<file path="src/rtl/servo_pwm_gen.sv">
// Hobby-servo PWM generator: 8-bit angle in, one pulse per frame out, angle latched at frame boundaries.
// Optional slew limiting of the applied angle is enabled by defining SERVO_SLEW_EN.
module servo_pwm_gen #(
  parameter int unsigned CLK_FREQ     = 12_000_000,
  parameter int unsigned PWM_FREQ     = 50,
  parameter int unsigned MIN_PULSE_US = 500,
  parameter int unsigned MAX_PULSE_US = 2500,
  parameter int unsigned MAX_ANGLE    = 180,
  parameter int unsigned RESET_ANGLE  = 90,
  parameter int unsigned SLEW_STEP    = 2
) (
  input  logic       clk,
  input  logic       rst,
  input  logic       en,
  input  logic [7:0] target_angle,
  output logic       pwm_out,
  output logic       frame_start,
  output logic [7:0] cur_angle,
  output logic       at_target
);

  localparam int unsigned ANG_W        = 8;
  localparam int unsigned PROD_W       = 16;
  localparam int unsigned FRAME_TICKS  = CLK_FREQ / PWM_FREQ;
  localparam int unsigned TICKS_PER_MS = CLK_FREQ / 1000;
  localparam int unsigned MIN_TICKS    = TICKS_PER_MS * MIN_PULSE_US / 1000;
  localparam int unsigned MAX_TICKS    = TICKS_PER_MS * MAX_PULSE_US / 1000;
  localparam int unsigned DEG_TICKS    = (MAX_TICKS - MIN_TICKS) / MAX_ANGLE;
  localparam int unsigned CNT_W        = $clog2(FRAME_TICKS);
  localparam int unsigned RESET_TICKS  = MIN_TICKS + RESET_ANGLE * DEG_TICKS;

  // Largest angle change allowed per frame; a step spanning the whole range means "jump".
`ifdef SERVO_SLEW_EN
  localparam int unsigned STEP = SLEW_STEP;
`else
  localparam int unsigned STEP = (SLEW_STEP > MAX_ANGLE) ? SLEW_STEP : MAX_ANGLE;
`endif

  typedef enum logic [1:0] {IDLE, HIGH, LOW} state_t;

  state_t             state, state_nxt;
  logic [CNT_W-1:0]   frame_cnt;
  logic [CNT_W-1:0]   pulse_ticks;
  logic               boundary_c;
  logic               pwm_nxt;
  logic [ANG_W-1:0]   tgt_c;
  logic [ANG_W-1:0]   next_angle_c;
  logic [PROD_W-1:0]  prod_c;
  logic [CNT_W-1:0]   pulse_nxt_c;

  assign boundary_c = (frame_cnt == CNT_W'(FRAME_TICKS - 1));
  assign tgt_c      = (target_angle > ANG_W'(MAX_ANGLE)) ? ANG_W'(MAX_ANGLE) : target_angle;

  // Move toward the target by at most STEP; distances are compared before subtracting.
  always_comb begin
    next_angle_c = tgt_c;
    if (tgt_c > cur_angle) begin
      if ((tgt_c - cur_angle) > ANG_W'(STEP)) next_angle_c = cur_angle + ANG_W'(STEP);
    end else if (tgt_c < cur_angle) begin
      if ((cur_angle - tgt_c) > ANG_W'(STEP)) next_angle_c = cur_angle - ANG_W'(STEP);
    end
  end

  assign prod_c      = PROD_W'(next_angle_c) * PROD_W'(DEG_TICKS);
  assign pulse_nxt_c = CNT_W'(MIN_TICKS) + CNT_W'(prod_c);

  // Free-running frame counter and first-cycle strobe.
  always_ff @(posedge clk or posedge rst) begin
    if (rst) begin
      frame_cnt   <= '0;
      frame_start <= 1'b0;
    end else begin
      frame_cnt   <= boundary_c ? '0 : frame_cnt + CNT_W'(1);
      frame_start <= boundary_c;
    end
  end

  // Angle and pulse width are only refreshed as the counter wraps.
  always_ff @(posedge clk or posedge rst) begin
    if (rst) begin
      cur_angle   <= ANG_W'(RESET_ANGLE);
      pulse_ticks <= CNT_W'(RESET_TICKS);
      at_target   <= 1'b0;
    end else if (boundary_c) begin
      cur_angle   <= next_angle_c;
      pulse_ticks <= pulse_nxt_c;
      at_target   <= (next_angle_c == tgt_c);
    end
  end

  always_ff @(posedge clk or posedge rst) begin
    if (rst) begin
      state   <= IDLE;
      pwm_out <= 1'b0;
    end else begin
      state   <= state_nxt;
      pwm_out <= pwm_nxt;
    end
  end

  // en is only consulted at the boundary so a started pulse always completes.
  always_comb begin
    state_nxt = state;
    pwm_nxt   = 1'b0;
    case (state)
      IDLE: if (boundary_c && en) state_nxt = HIGH;
      HIGH: begin
        if (frame_cnt < pulse_ticks) pwm_nxt = 1'b1;
        else                         state_nxt = LOW;
      end
      LOW:  if (boundary_c) state_nxt = en ? HIGH : IDLE;
      default: state_nxt = IDLE;
    endcase
  end

endmodule

</file>
<file path="config.mk">
export PLATFORM = asap7
export DESIGN_NAME = servo_pwm_gen
export DESIGN_NICKNAME = d
export VERILOG_FILES = /design/src/rtl/servo_pwm_gen.sv
export SDC_FILE = /design/constraint.sdc
export NUM_CORES = 1
export LEC_CHECK = 0
export ABC_CLOCK_PERIOD_IN_PS = 1250
export BUFFER_PORTS_ARGS = -buffer_cell BUFx2_ASAP7_75t_R
export CAP_MARGIN = 10
export CORE_MARGIN = 1
export CORE_UTILIZATION = 30
export CORNER = BC
export DETAILED_ROUTE_END_ITERATION = 7
export HOLD_SLACK_MARGIN = 6.0
export SETUP_SLACK_MARGIN = 15.0
export SLEW_MARGIN = 20
export SYNTH_ARGS = -nofsm -noshare
export SYNTH_HDL_FRONTEND = slang
export SYNTH_SLANG_ARGS = --single-unit
</file>
<file path="constraint.sdc">
# times in ps, capacitances in fF
create_clock -name clk -period 1250 [get_ports clk]
set_clock_uncertainty 5 [all_clocks]
set_input_delay 125 -clock clk [delete_from_list [all_inputs] [get_ports clk]]
set_output_delay 125 -clock clk [all_outputs]
set_load 1 [all_outputs]
</file>
==> results of run 1 <==
## metrics by stage
stage / instance area [um2] / hold slack (ps) / cells
final: 72.0 / 36.9 / 665
after detailed placement: 70.9 / 39.8 / 657
after global placement: 70.9 / 37.3 / 657
after floorplan: 68.7 / 35.6 / 552
after CTS: 72.0 / 36.9 / 665
after global routing: 72.0 / 38.5 / 665
## power groups by stage
stage | clock [uW] | sequential, uW | combinational [uW]
2_1_floorplan | 0 | 34.1 | 55.3
5_1_grt | 41.1 | 33.3 | 63.5
6_report | 39.1 | 33.2 | 60.8
4_1_cts | 39.7 | 33.3 | 60.7
3_5_place_dp | 0 | 34.3 | 60.7
3_3_place_gp | 0 | 34.3 | 60.2
## metal layers
| layer | part of all wire (%) | vias up | routed length [um] |
|---|---|---|---|
| M7 | 0 | - | 0 |
| M1 | - | 1847 | - |
| M2 | 40 | 2750 | 536 |
| M6 | 0 | 0 | 0 |
| M5 | 1.1 | 0 | 14 |
| M4 | 5.6 | 14 | 74 |
| M3 | 53 | 178 | 703 |
## registers in the layout (all words and copies together), names as in the netlist
name,cells
cur_angle,8
pulse_ticks,13
frame_cnt,18
at_target,1
frame_start,1
pwm_out,1
state,2
## cell type report
type,instances,area share (%)
Tap cell,108,4.38
Clock buffer,7,1.28
Sequential cell,44,23.2
Clock inverter,1,0.142
Inverter,48,3.02
Multi-Input combinational cell,390,63.0
Timing Repair Buffer,23,2.37
Tie cell,44,2.67
## cell families after synthesis
kind of cell / synth area share (%)
xor gates and xnor gates: 11.0
DFF: 25.0
AOI/OAI and AO/OA: 28.1
adders and majority gates: 2.99
and+or+nand+nor: 25.8
buffers and inverters: 7.14
other: 0.0655
## final timing paths
path,to,cells past startpoint,slack (ps),from
min in group asynchronous,frame_cnt[15]$_DFF_PP0_,3,104,rst
max in group asynchronous,cur_angle[1]$_DFFE_PP1P_,3,1078,rst
worst max register to register,pulse_ticks[9]$_DFFE_PP1P_,17,631,cur_angle[0]$_DFFE_PP0P_
worst max-delay path,pulse_ticks[9]$_DFFE_PP1P_,18,549,target_angle[7]
worst min-delay path,frame_cnt[0]$_DFF_PP0_,0,37,frame_cnt[0]$_DFF_PP0_
worst min register to register,frame_cnt[0]$_DFF_PP0_,0,37,frame_cnt[0]$_DFF_PP0_
## cells in the final DEF, fill, tap and decap left out, types with 3 or more instances in the layout
cell type	Yosys	final
OA31x2	4	4
AO22x1	7	7
XNOR2x2	28	28
BUFx4	0	5
FAx1	4	4
AND2x2	40	40
NAND2x2	5	5
AOI21x1	13	13
AO21x1	41	41
AND5x1	3	3
OA22x2	3	3
BUFx2	14	21
AOI211x1	4	4
AOI22x1	4	4
AND2x4	3	3
OA21x2	25	25
DFFASRHQNx1	44	44
AO221x1	11	11
NAND3x1	7	7
XOR2x2	10	10
NAND2x1	25	25
AO211x2	3	3
AO32x1	5	5
AND3x1	26	26
MAJx2	9	9
OAI21x1	12	12
NOR2x1	10	10
OR4x1	15	15
OAI22x1	3	3
OA211x2	11	11
INVx1	45	45
AND4x1	6	6
OR3x1	21	21
XNOR2x1	7	7
TIEHIx1	1	44
OR2x2	11	11
## worst max-delay path, delay by kind of cell
kind                       cells  cell delay (ps)
and+or+nand+nor                5              240
buffers and inverters          3               79
xor gates and xnor gates       4              112
adders and majority gates      2               42
AOI/OAI and AO/OA              4              115
## synthesized netlist by cell type, types with 6 or more instances
master       instances  area [um2]
OR2x2               11       0.962
NAND3x1              7        1.12
AND3x1              26        2.27
XNOR2x2             28        4.49
NOR2x1              10       0.875
AO221x1             11        1.60
AO21x1              41        3.59
INVx1               45        1.97
BUFx2               14        1.02
NAND2x1             25        2.19
OAI21x1             12        1.40
DFFASRHQNx1         44        16.7
XNOR2x1              7        1.22
AND2x2              40        3.50
OR3x1               21        1.84
AOI21x1             13        1.52
AO22x1               7       0.919
OA211x2             11        1.28
AND4x1               6       0.612
MAJx2                9        1.18
XOR2x2              10        1.60
OA21x2              25        2.55
OR4x1               15        1.53
==> results.yml, run 1 <==
global_route:
  grt_max_degree: 45
  m2_usage_pct: 13.0
  track_usage_pct: 5.65
  grt_pass1_wl_um: 2160
  use_m3_pct: 12.3
  use_m4_pct: 1.17
  grt_overflow: 0
  grt_pass1_vias: 4428
  busiest_layer: "M2"
power:
  p_sw_share_pct: 39.6
  power.switching_uw: 52.7
  power_frac_clock_pct: 29.4
  ir_worst_vdd_v: 0.000527
  p_int_uw: 80.5
  powerDensity_nw_per_um2: 1850
  combPwrFrac_pct: 45.7
  totalPowerFinal_uw: 133
  seqPwrFrac_pct: 25.0
  p_leak_uw: 0.0423
clock_network:
  htreeDepth: 2
  cts_tree: "built"
  cts-root-buf: "BUFx4"
  postCtsSetupRepairBufs: 0
  cts_hold_buf: 0
  cts_made_buffers: 5
  post_cts_resized: 0
  clockBufferDepth: 2
  cts.sinks: 44
  clk_pin_slew_worst_paths_ps: 21
  insertion_delay_ps: 45
sta:
  slew_headroom_pct: 42.6
  fin_ws_ps: 549
  tightest_slew_ps: 184
  fin_tns_setup_ps: 0
  clock.fmax_mhz: 1430
  setup_viol: 0
  post-route-min-period_ps: 701
  hold_viol: 0
  rsz0062_at_grt: "no"
  drv_slew: 0
  finalCritPeriodShare_pct: 56.0
finish:
  drive_above_1_share_pct: 35.0
  area.growth.synth_to_final_pct: 7.73
  multi_input_area_um2: 45.3
  seq_area_um2: 16.7
  fillers: 1032
  diodes: 0
  utilization_pct: 33.2
  fin_nets: 571
critical_path:
  crit_type: "primary input to flop"
  required_ps: 1275
  path_cells: "BUFx2 > AND4x1 > AOI211x1 > NAND2x2 > AO32x1 > XNOR2x2 > OR4x1 > NAND3x1 > NAND2x2 > INVx3 > XNOR2x2 > XNOR2x2 > FAx1 > INVx1 > FAx1 > AO32x1 > XOR2x2 > OA21x2"
  cp-start-kind: "primary input"
  cp_max_fo: 26
  cpMaxStageDelayCell: "OR4x1"
  critPathMaxStageDelay_ps: 91
  crit_path_end_kind: "flop"
  path_common_cell: "XNOR2x2"
  arrival_ps: 726
routing:
  vias: 4789
  dr.pass1.iters: 5
  remaining_drc_errors: 0
  wl_per_cell_um: 2.00
  drt_iter0_drc: 112
  vias_per_cell: 7.20
  ant_nets: 0
  wl_um: 1330
floorplan:
  coreArea_um2: 217
  pin_count: 22
  initial_core_util_pct: 30.9
  die-width_um: 16.9
  dieArea_um2: 286
  dieHeight_um: 16.9
  num_rows: 54
logic_synthesis:
  syn_area_um2: 66.8
  ys_seq_elements: 44
  ys.flop_type: "DFFASRHQNx1"
  seq_area_frac_synth_pct: 25.0
  async_flop_share_pct: 100
  synth.avg_cell_area_um2: 0.131
  synth_cells: 509
  ys_types: 51
  yosysWarnings: 1
placed_design:
  globalplace.congestion: 0.588
  post-place-ws_ps: 508
  port_buffers: 21
  dp_hpwl_um: 1040
status:
  status: "finished clean"
job:
  drv_cap: 0
hold_path:
  hold_class: "flop to flop"
Power figures use the tool's default switching activity.
==> run 2: changes to the inputs <==
Settings changed: ABC_CLOCK_PERIOD_IN_PS 1250 to 647.
Clock period 1250 ps to 647 ps, I/O delays scaled along.
==> run 2 against run 1 <==
Net effect: combinational power up 94%; register-to-register slack worse by 560 ps; count of clock-buffer cells in the layout is the same; die area unchanged; final cell count rose by 0.75%; utilization increased by 0.15 points; critical endpoint is now pulse_ticks[13]$_DFFE_PP0P_.
==> results.yml, run 2 (synthesis gave the netlist of run 1 again) <==
status:
  status: "finished clean"
critical_path:
  cpMaxStageDelayCell: "OR4x1"
  crit_path_end_kind: "flop"
  arrival_ps: 603
  cp-start-kind: "flop"
  cp_max_fo: 14
  required_ps: 673
  crit_type: "flop to flop"
  path_cells: "OA211x2 > AO21x1 > NAND2x2 > AO32x1 > XNOR2x2 > OR4x1 > BUFx6f > AND2x4 > AO221x1 > INVx1 > FAx1 > AO221x1 > AND2x2 > OAI22x1 > OR4x1 > OA221x2 > XNOR2x1 > OA21x2"
  critPathMaxStageDelay_ps: 63
sta:
  drv_slew: 0
  hold_viol: 0
  rsz0062_at_grt: "no"
  tightest_slew_ps: 123
  slew_headroom_pct: 61.5
  fin_tns_setup_ps: 0
  clock.fmax_mhz: 1730
  finalCritPeriodShare_pct: 89.2
  setup_viol: 0
  post-route-min-period_ps: 577
clock_network:
  cts-root-buf: "BUFx4"
  htreeDepth: 2
  cts_made_buffers: 5
  insertion_delay_ps: 44
  clk_pin_slew_worst_paths_ps: 20
  clockBufferDepth: 2
  cts_tree: "built"
  cts_hold_buf: 0
  cts.sinks: 44
  postCtsSetupRepairBufs: 0
  post_cts_resized: 0
routing:
  wl_m2_um: 534
  wl_per_cell_um: 2.01
  wl_um: 1350
  remaining_drc_errors: 0
  dr_wl_m3_um: 710
  ant_nets: 0
  dr.pass1.iters: 4
  vias: 4846
  drt_iter0_drc: 97
  m4_length_um: 83
  vias_per_cell: 7.23
finish:
  stdcell_count: 670
  drive_above_1_share_pct: 35.6
  layout_commonest_cell: "INVx1"
  final_cell_mix: "45 x INVx1, 44 x DFFASRHQNx1, 44 x TIEHIx1"
  fin_nets: 576
  reg.largest.list: "frame_cnt: 18 flops, pulse_ticks: 13 flops, cur_angle: 8 flops"
  area.growth.synth_to_final_pct: 8.21
  regMostFlops: "frame_cnt"
  diodes: 0
  largest_reg_flops: 18
floorplan:
  dieHeight_um: 16.9
  initial_core_util_pct: 30.9
  pin_count: 22
  coreArea_um2: 217
  die-width_um: 16.9
  dieArea_um2: 286
  num_rows: 54
placed_design:
  globalplace.congestion: 0.581
  dp_cells: 662
  port_buffers: 21
  dp_hpwl_um: 1050
global_route:
  grt_max_degree: 45
  grt_pass1_wl_um: 2190
  grt_pass1_vias: 4444
  track_usage_pct: 5.83
  grt_overflow: 0
job:
  drv_cap: 0
power:
  ir_worst_vdd_v: 0.000959
  powerDensity_nw_per_um2: 3400
  p_leak_uw: 0.0428
hold_path:
  hold_class: "flop to flop"
[run 2: cell types whose count changed in the layout (fill, tap and decap cells not counted), sizes merged]
cell and delta:
BUF +5
[run 2: layout make-up]
| cell class | count | area (um2) |
|---|---|---|
| Timing Repair Buffer | 28 | 2.20 |
| Tie cell | 44 | 1.92 |
| Multi-Input combinational cell | 390 | 45.3 |
| Inverter | 48 | 2.17 |
| Fill cell | 1050 | 144 |
| Clock buffer | 7 | 0.758 |
| Clock inverter | 1 | 0.0875 |
| Tap cell | 108 | 3.15 |
| Sequential cell | 44 | 16.7 |
[run 2: worst paths after layout]
check | from | to | slack [ps] | depth (start not counted)
worst max-delay path | cur_angle[0]$_DFFE_PP0P_ | pulse_ticks[13]$_DFFE_PP0P_ | 70 | 18
worst min-delay path | frame_cnt[0]$_DFF_PP0_ | frame_cnt[0]$_DFF_PP0_ | 36 | 0
worst max register to register | cur_angle[0]$_DFFE_PP0P_ | pulse_ticks[13]$_DFFE_PP0P_ | 70 | 18
worst min register to register | frame_cnt[0]$_DFF_PP0_ | frame_cnt[0]$_DFF_PP0_ | 36 | 0
max in group asynchronous | rst | cur_angle[6]$_DFFE_PP1P_ | 531 | 3
min in group asynchronous | rst | pwm_out$_DFF_PP0_ | 43 | 3
[run 2: power breakdown]
part,internal [uW],switching [uW],leakage [uW]
clock,28.5,35.4,0.000641
sequential,62.6,1.71,0.00454
combinational,56.1,61.4,0.0376
[run 2: stage by stage]
| stage | area, um2 | hold WS, ps | setup WS [ps] | total power [uW] | utilization, % |
|---|---|---|---|---|---|
| detailed placement | 71.4 | 39.6 | 32.7 | 184 | 33.0 |
| CTS | 72.3 | 36.6 | 77.3 | 248 | 33.4 |
| finish | 72.3 | 36.4 | 69.9 | 246 | 33.4 |
| global placement | 71.4 | 37.3 | 42.0 | 183 | 33.0 |
| global route | 72.3 | 38.0 | 56.4 | 256 | 33.4 |
| floorplan | 68.7 | 35.6 | 91.6 | 173 | - |
[run 2: per-layer routing]
layer | vias up | part of all wire [%] | track usage (%)
M7 | - | 0 | 0
M5 | 0 | 1.3 | 0.968
M6 | 0 | 0 | 0
M4 | 18 | 6.2 | 1.24
M1 | 1854 | - | -
M3 | 203 | 53 | 12.4
M2 | 2771 | 40 | 13.5
[run 2: critical path, delay by kind of cell (launching register included)]
kind                     cells  cell delay, ps
AND/OR/NAND/NOR              5             147
XOR/XNOR                     2              36
buffers and inverters        2              42
adder cells (fa/ha/maj)      1              59
flip-flops                   1              62
AO/OA/AOI/OAI                8             206
==> run 3: changes to the inputs <==
Settings changed: CORE_MARGIN 1 to 2, RECOVER_POWER set to 100.
==> run 3 against run 2 <==
Net effect: count of clock-buffer cells in the layout is the same; sequential power hardly changed; worst hold slack lost 0.52 ps; die area grew 25%; first-iteration DRC count rose by 36%; combinational power about the same; routed wire length is 2.9% higher; register-to-register slack got worse by 16 ps; fmax is 2.8% lower; utilization fell by 0.22 points; final cell count fell by 0.30%; clock power shrank 6.3%; largest cell class unchanged.
==> results.yml, run 3 (synthesis gave the netlist of run 1 again) <==
sta:
  slew_headroom_pct: 61.0
  tightest_slew_ps: 125
  finalCritPeriodShare_pct: 91.7
  post-route-min-period_ps: 594
  clock.fmax_mhz: 1680
  hold_viol: 0
  fin_tns_setup_ps: 0
  setup_viol: 0
  hold_ws_ps: 35.9
  rsz0062_at_grt: "no"
  drv_slew: 0
job:
  drv_cap: 0
clock_network:
  cts_hold_buf: 0
  cts.sinks: 44
  cts-root-buf: "BUFx4"
  clk_pin_slew_worst_paths_ps: 20
  cts_made_buffers: 5
  cts_tree: "built"
  clockBufferDepth: 2
  postCtsSetupRepairBufs: 0
  post_cts_resized: 0
  htreeDepth: 2
  insertion_delay_ps: 44
power:
  p_int_uw: 142
  power_frac_clock_pct: 24.8
  ir_worst_vdd_v: 0.00106
  combPwrFrac_pct: 48.5
  p_leak_uw: 0.0420
  powerDensity_nw_per_um2: 3360
  power.switching_uw: 99.1
  p_sw_share_pct: 41.1
  seqPwrFrac_pct: 26.7
global_route:
  grt_pass1_vias: 4306
  use_m4_pct: 1.40
  m2_usage_pct: 10.2
  busiest_layer: "M2"
  use_m3_pct: 9.51
  grt_overflow: 0
  grt_max_degree: 39
  grt_pass1_wl_um: 2180
  track_usage_pct: 4.55
floorplan:
  dieHeight_um: 18.9
  die-width_um: 18.9
  initial_core_util_pct: 30.9
  num_rows: 54
  coreArea_um2: 217
  dieArea_um2: 358
  pin_count: 22
placed_design:
  port_buffers: 21
  globalplace.congestion: 0.572
  dp_hpwl_um: 1090
routing:
  dr.pass1.iters: 3
  m4_length_um: 101
  drt_iter0_drc: 132
  vias_per_cell: 7.29
  wl_m2_um: 547
  dr_wl_m3_um: 713
  wl_per_cell_um: 2.07
  wl_um: 1380
  remaining_drc_errors: 0
  vias: 4867
  ant_nets: 0
critical_path:
  arrival_ps: 620
  cp-start-kind: "flop"
  crit_type: "flop to flop"
  path_cells: "INVx1 > XNOR2x2 > AO32x1 > AO22x1 > XNOR2x1 > OR2x2 > AO21x1 > AND2x2 > INVx1 > FAx1 > AO221x1 > AND2x2 > OAI22x1 > OR4x1 > OA221x2 > XNOR2x1 > OA21x2"
  crit_path_end_kind: "flop"
  cp_max_fo: 26
  cpLargestDelayFamily: "compound AO/OA/AOI/OAI gates"
  cpMaxStageDelayCell: "FAx1"
  critPathMaxStageDelay_ps: 72
  crit_buf_inv: 2
  required_ps: 673
finish:
  fillers: 1025
  diodes: 0
  reg.largest.list: "frame_cnt: 18 flops, pulse_ticks: 13 flops, cur_angle: 8 flops"
  regMostFlops: "frame_cnt"
  layout_commonest_cell: "INVx1"
  fin_nets: 574
  area.growth.synth_to_final_pct: 7.51
  final_cell_mix: "46 x INVx1, 44 x DFFASRHQNx1, 44 x TIEHIx1"
  drive_above_1_share_pct: 35.0
  largest_reg_flops: 18
status:
  status: "finished clean"
hold_path:
  hold_class: "flop to flop"
-- run 3: layer usage --
metal  up-vias  share of wire, %
M7           -                 0
M6           0                 0
M5           0               1.5
M4          20               7.3
M3         218                52
M2        2774                40
M1        1855                 -
-- run 3: power by group through the flow --
stage               Clock (uW)  Combinational [uW]  Sequential (uW)
floorplan                    0                 107             65.9
global placement             0                 116             66.2
detailed placement           0                 117             66.2
CTS                       61.4                 117             64.3
global route              64.7                 122             64.3
finish                    59.9                 117             64.3
-- run 3: through the flow --
step                cell area (um2)  std cells  setup WS, ps  utilization [%]  power (uW)
CTS                            72.0        668          82.0             33.2         243
floorplan                      68.7        552          91.6                -         173
global placement               71.2        660          42.1             32.9         183
detailed placement             71.2        660          37.6             32.9         183
global route                   71.8        668          31.3             33.2         251
finish                         71.8        668          53.5             33.2         241
-- run 3: final timing paths --
| check | slack [ps] | endpoint | cells past startpoint | from |
|---|---|---|---|---|
| worst max register to register | 53 | pulse_ticks[13]$_DFFE_PP0P_ | 17 | cur_angle[2]$_DFFE_PP0P_ |
| min in group asynchronous | 40 | frame_cnt[17]$_DFF_PP0_ | 2 | rst |
| worst min register to register | 36 | frame_cnt[0]$_DFF_PP0_ | 0 | frame_cnt[0]$_DFF_PP0_ |
| max in group asynchronous | 479 | cur_angle[4]$_DFFE_PP1P_ | 3 | rst |
| worst max-delay path | 53 | pulse_ticks[13]$_DFFE_PP0P_ | 17 | cur_angle[2]$_DFFE_PP0P_ |
| worst min-delay path | 36 | frame_cnt[0]$_DFF_PP0_ | 0 | frame_cnt[0]$_DFF_PP0_ |
-- run 3: area by class of cell --
class,count,area [um2],area share [%]
well taps,108,3.15,4.38
multi-input cells,390,45.2,63.0
repair buffers,26,1.92,2.68
inverters,48,2.14,2.98
clock inverters,1,0.102,0.142
flip-flops and latches,44,16.7,23.2
clock buffers,7,0.656,0.914
tie cells,44,1.92,2.68
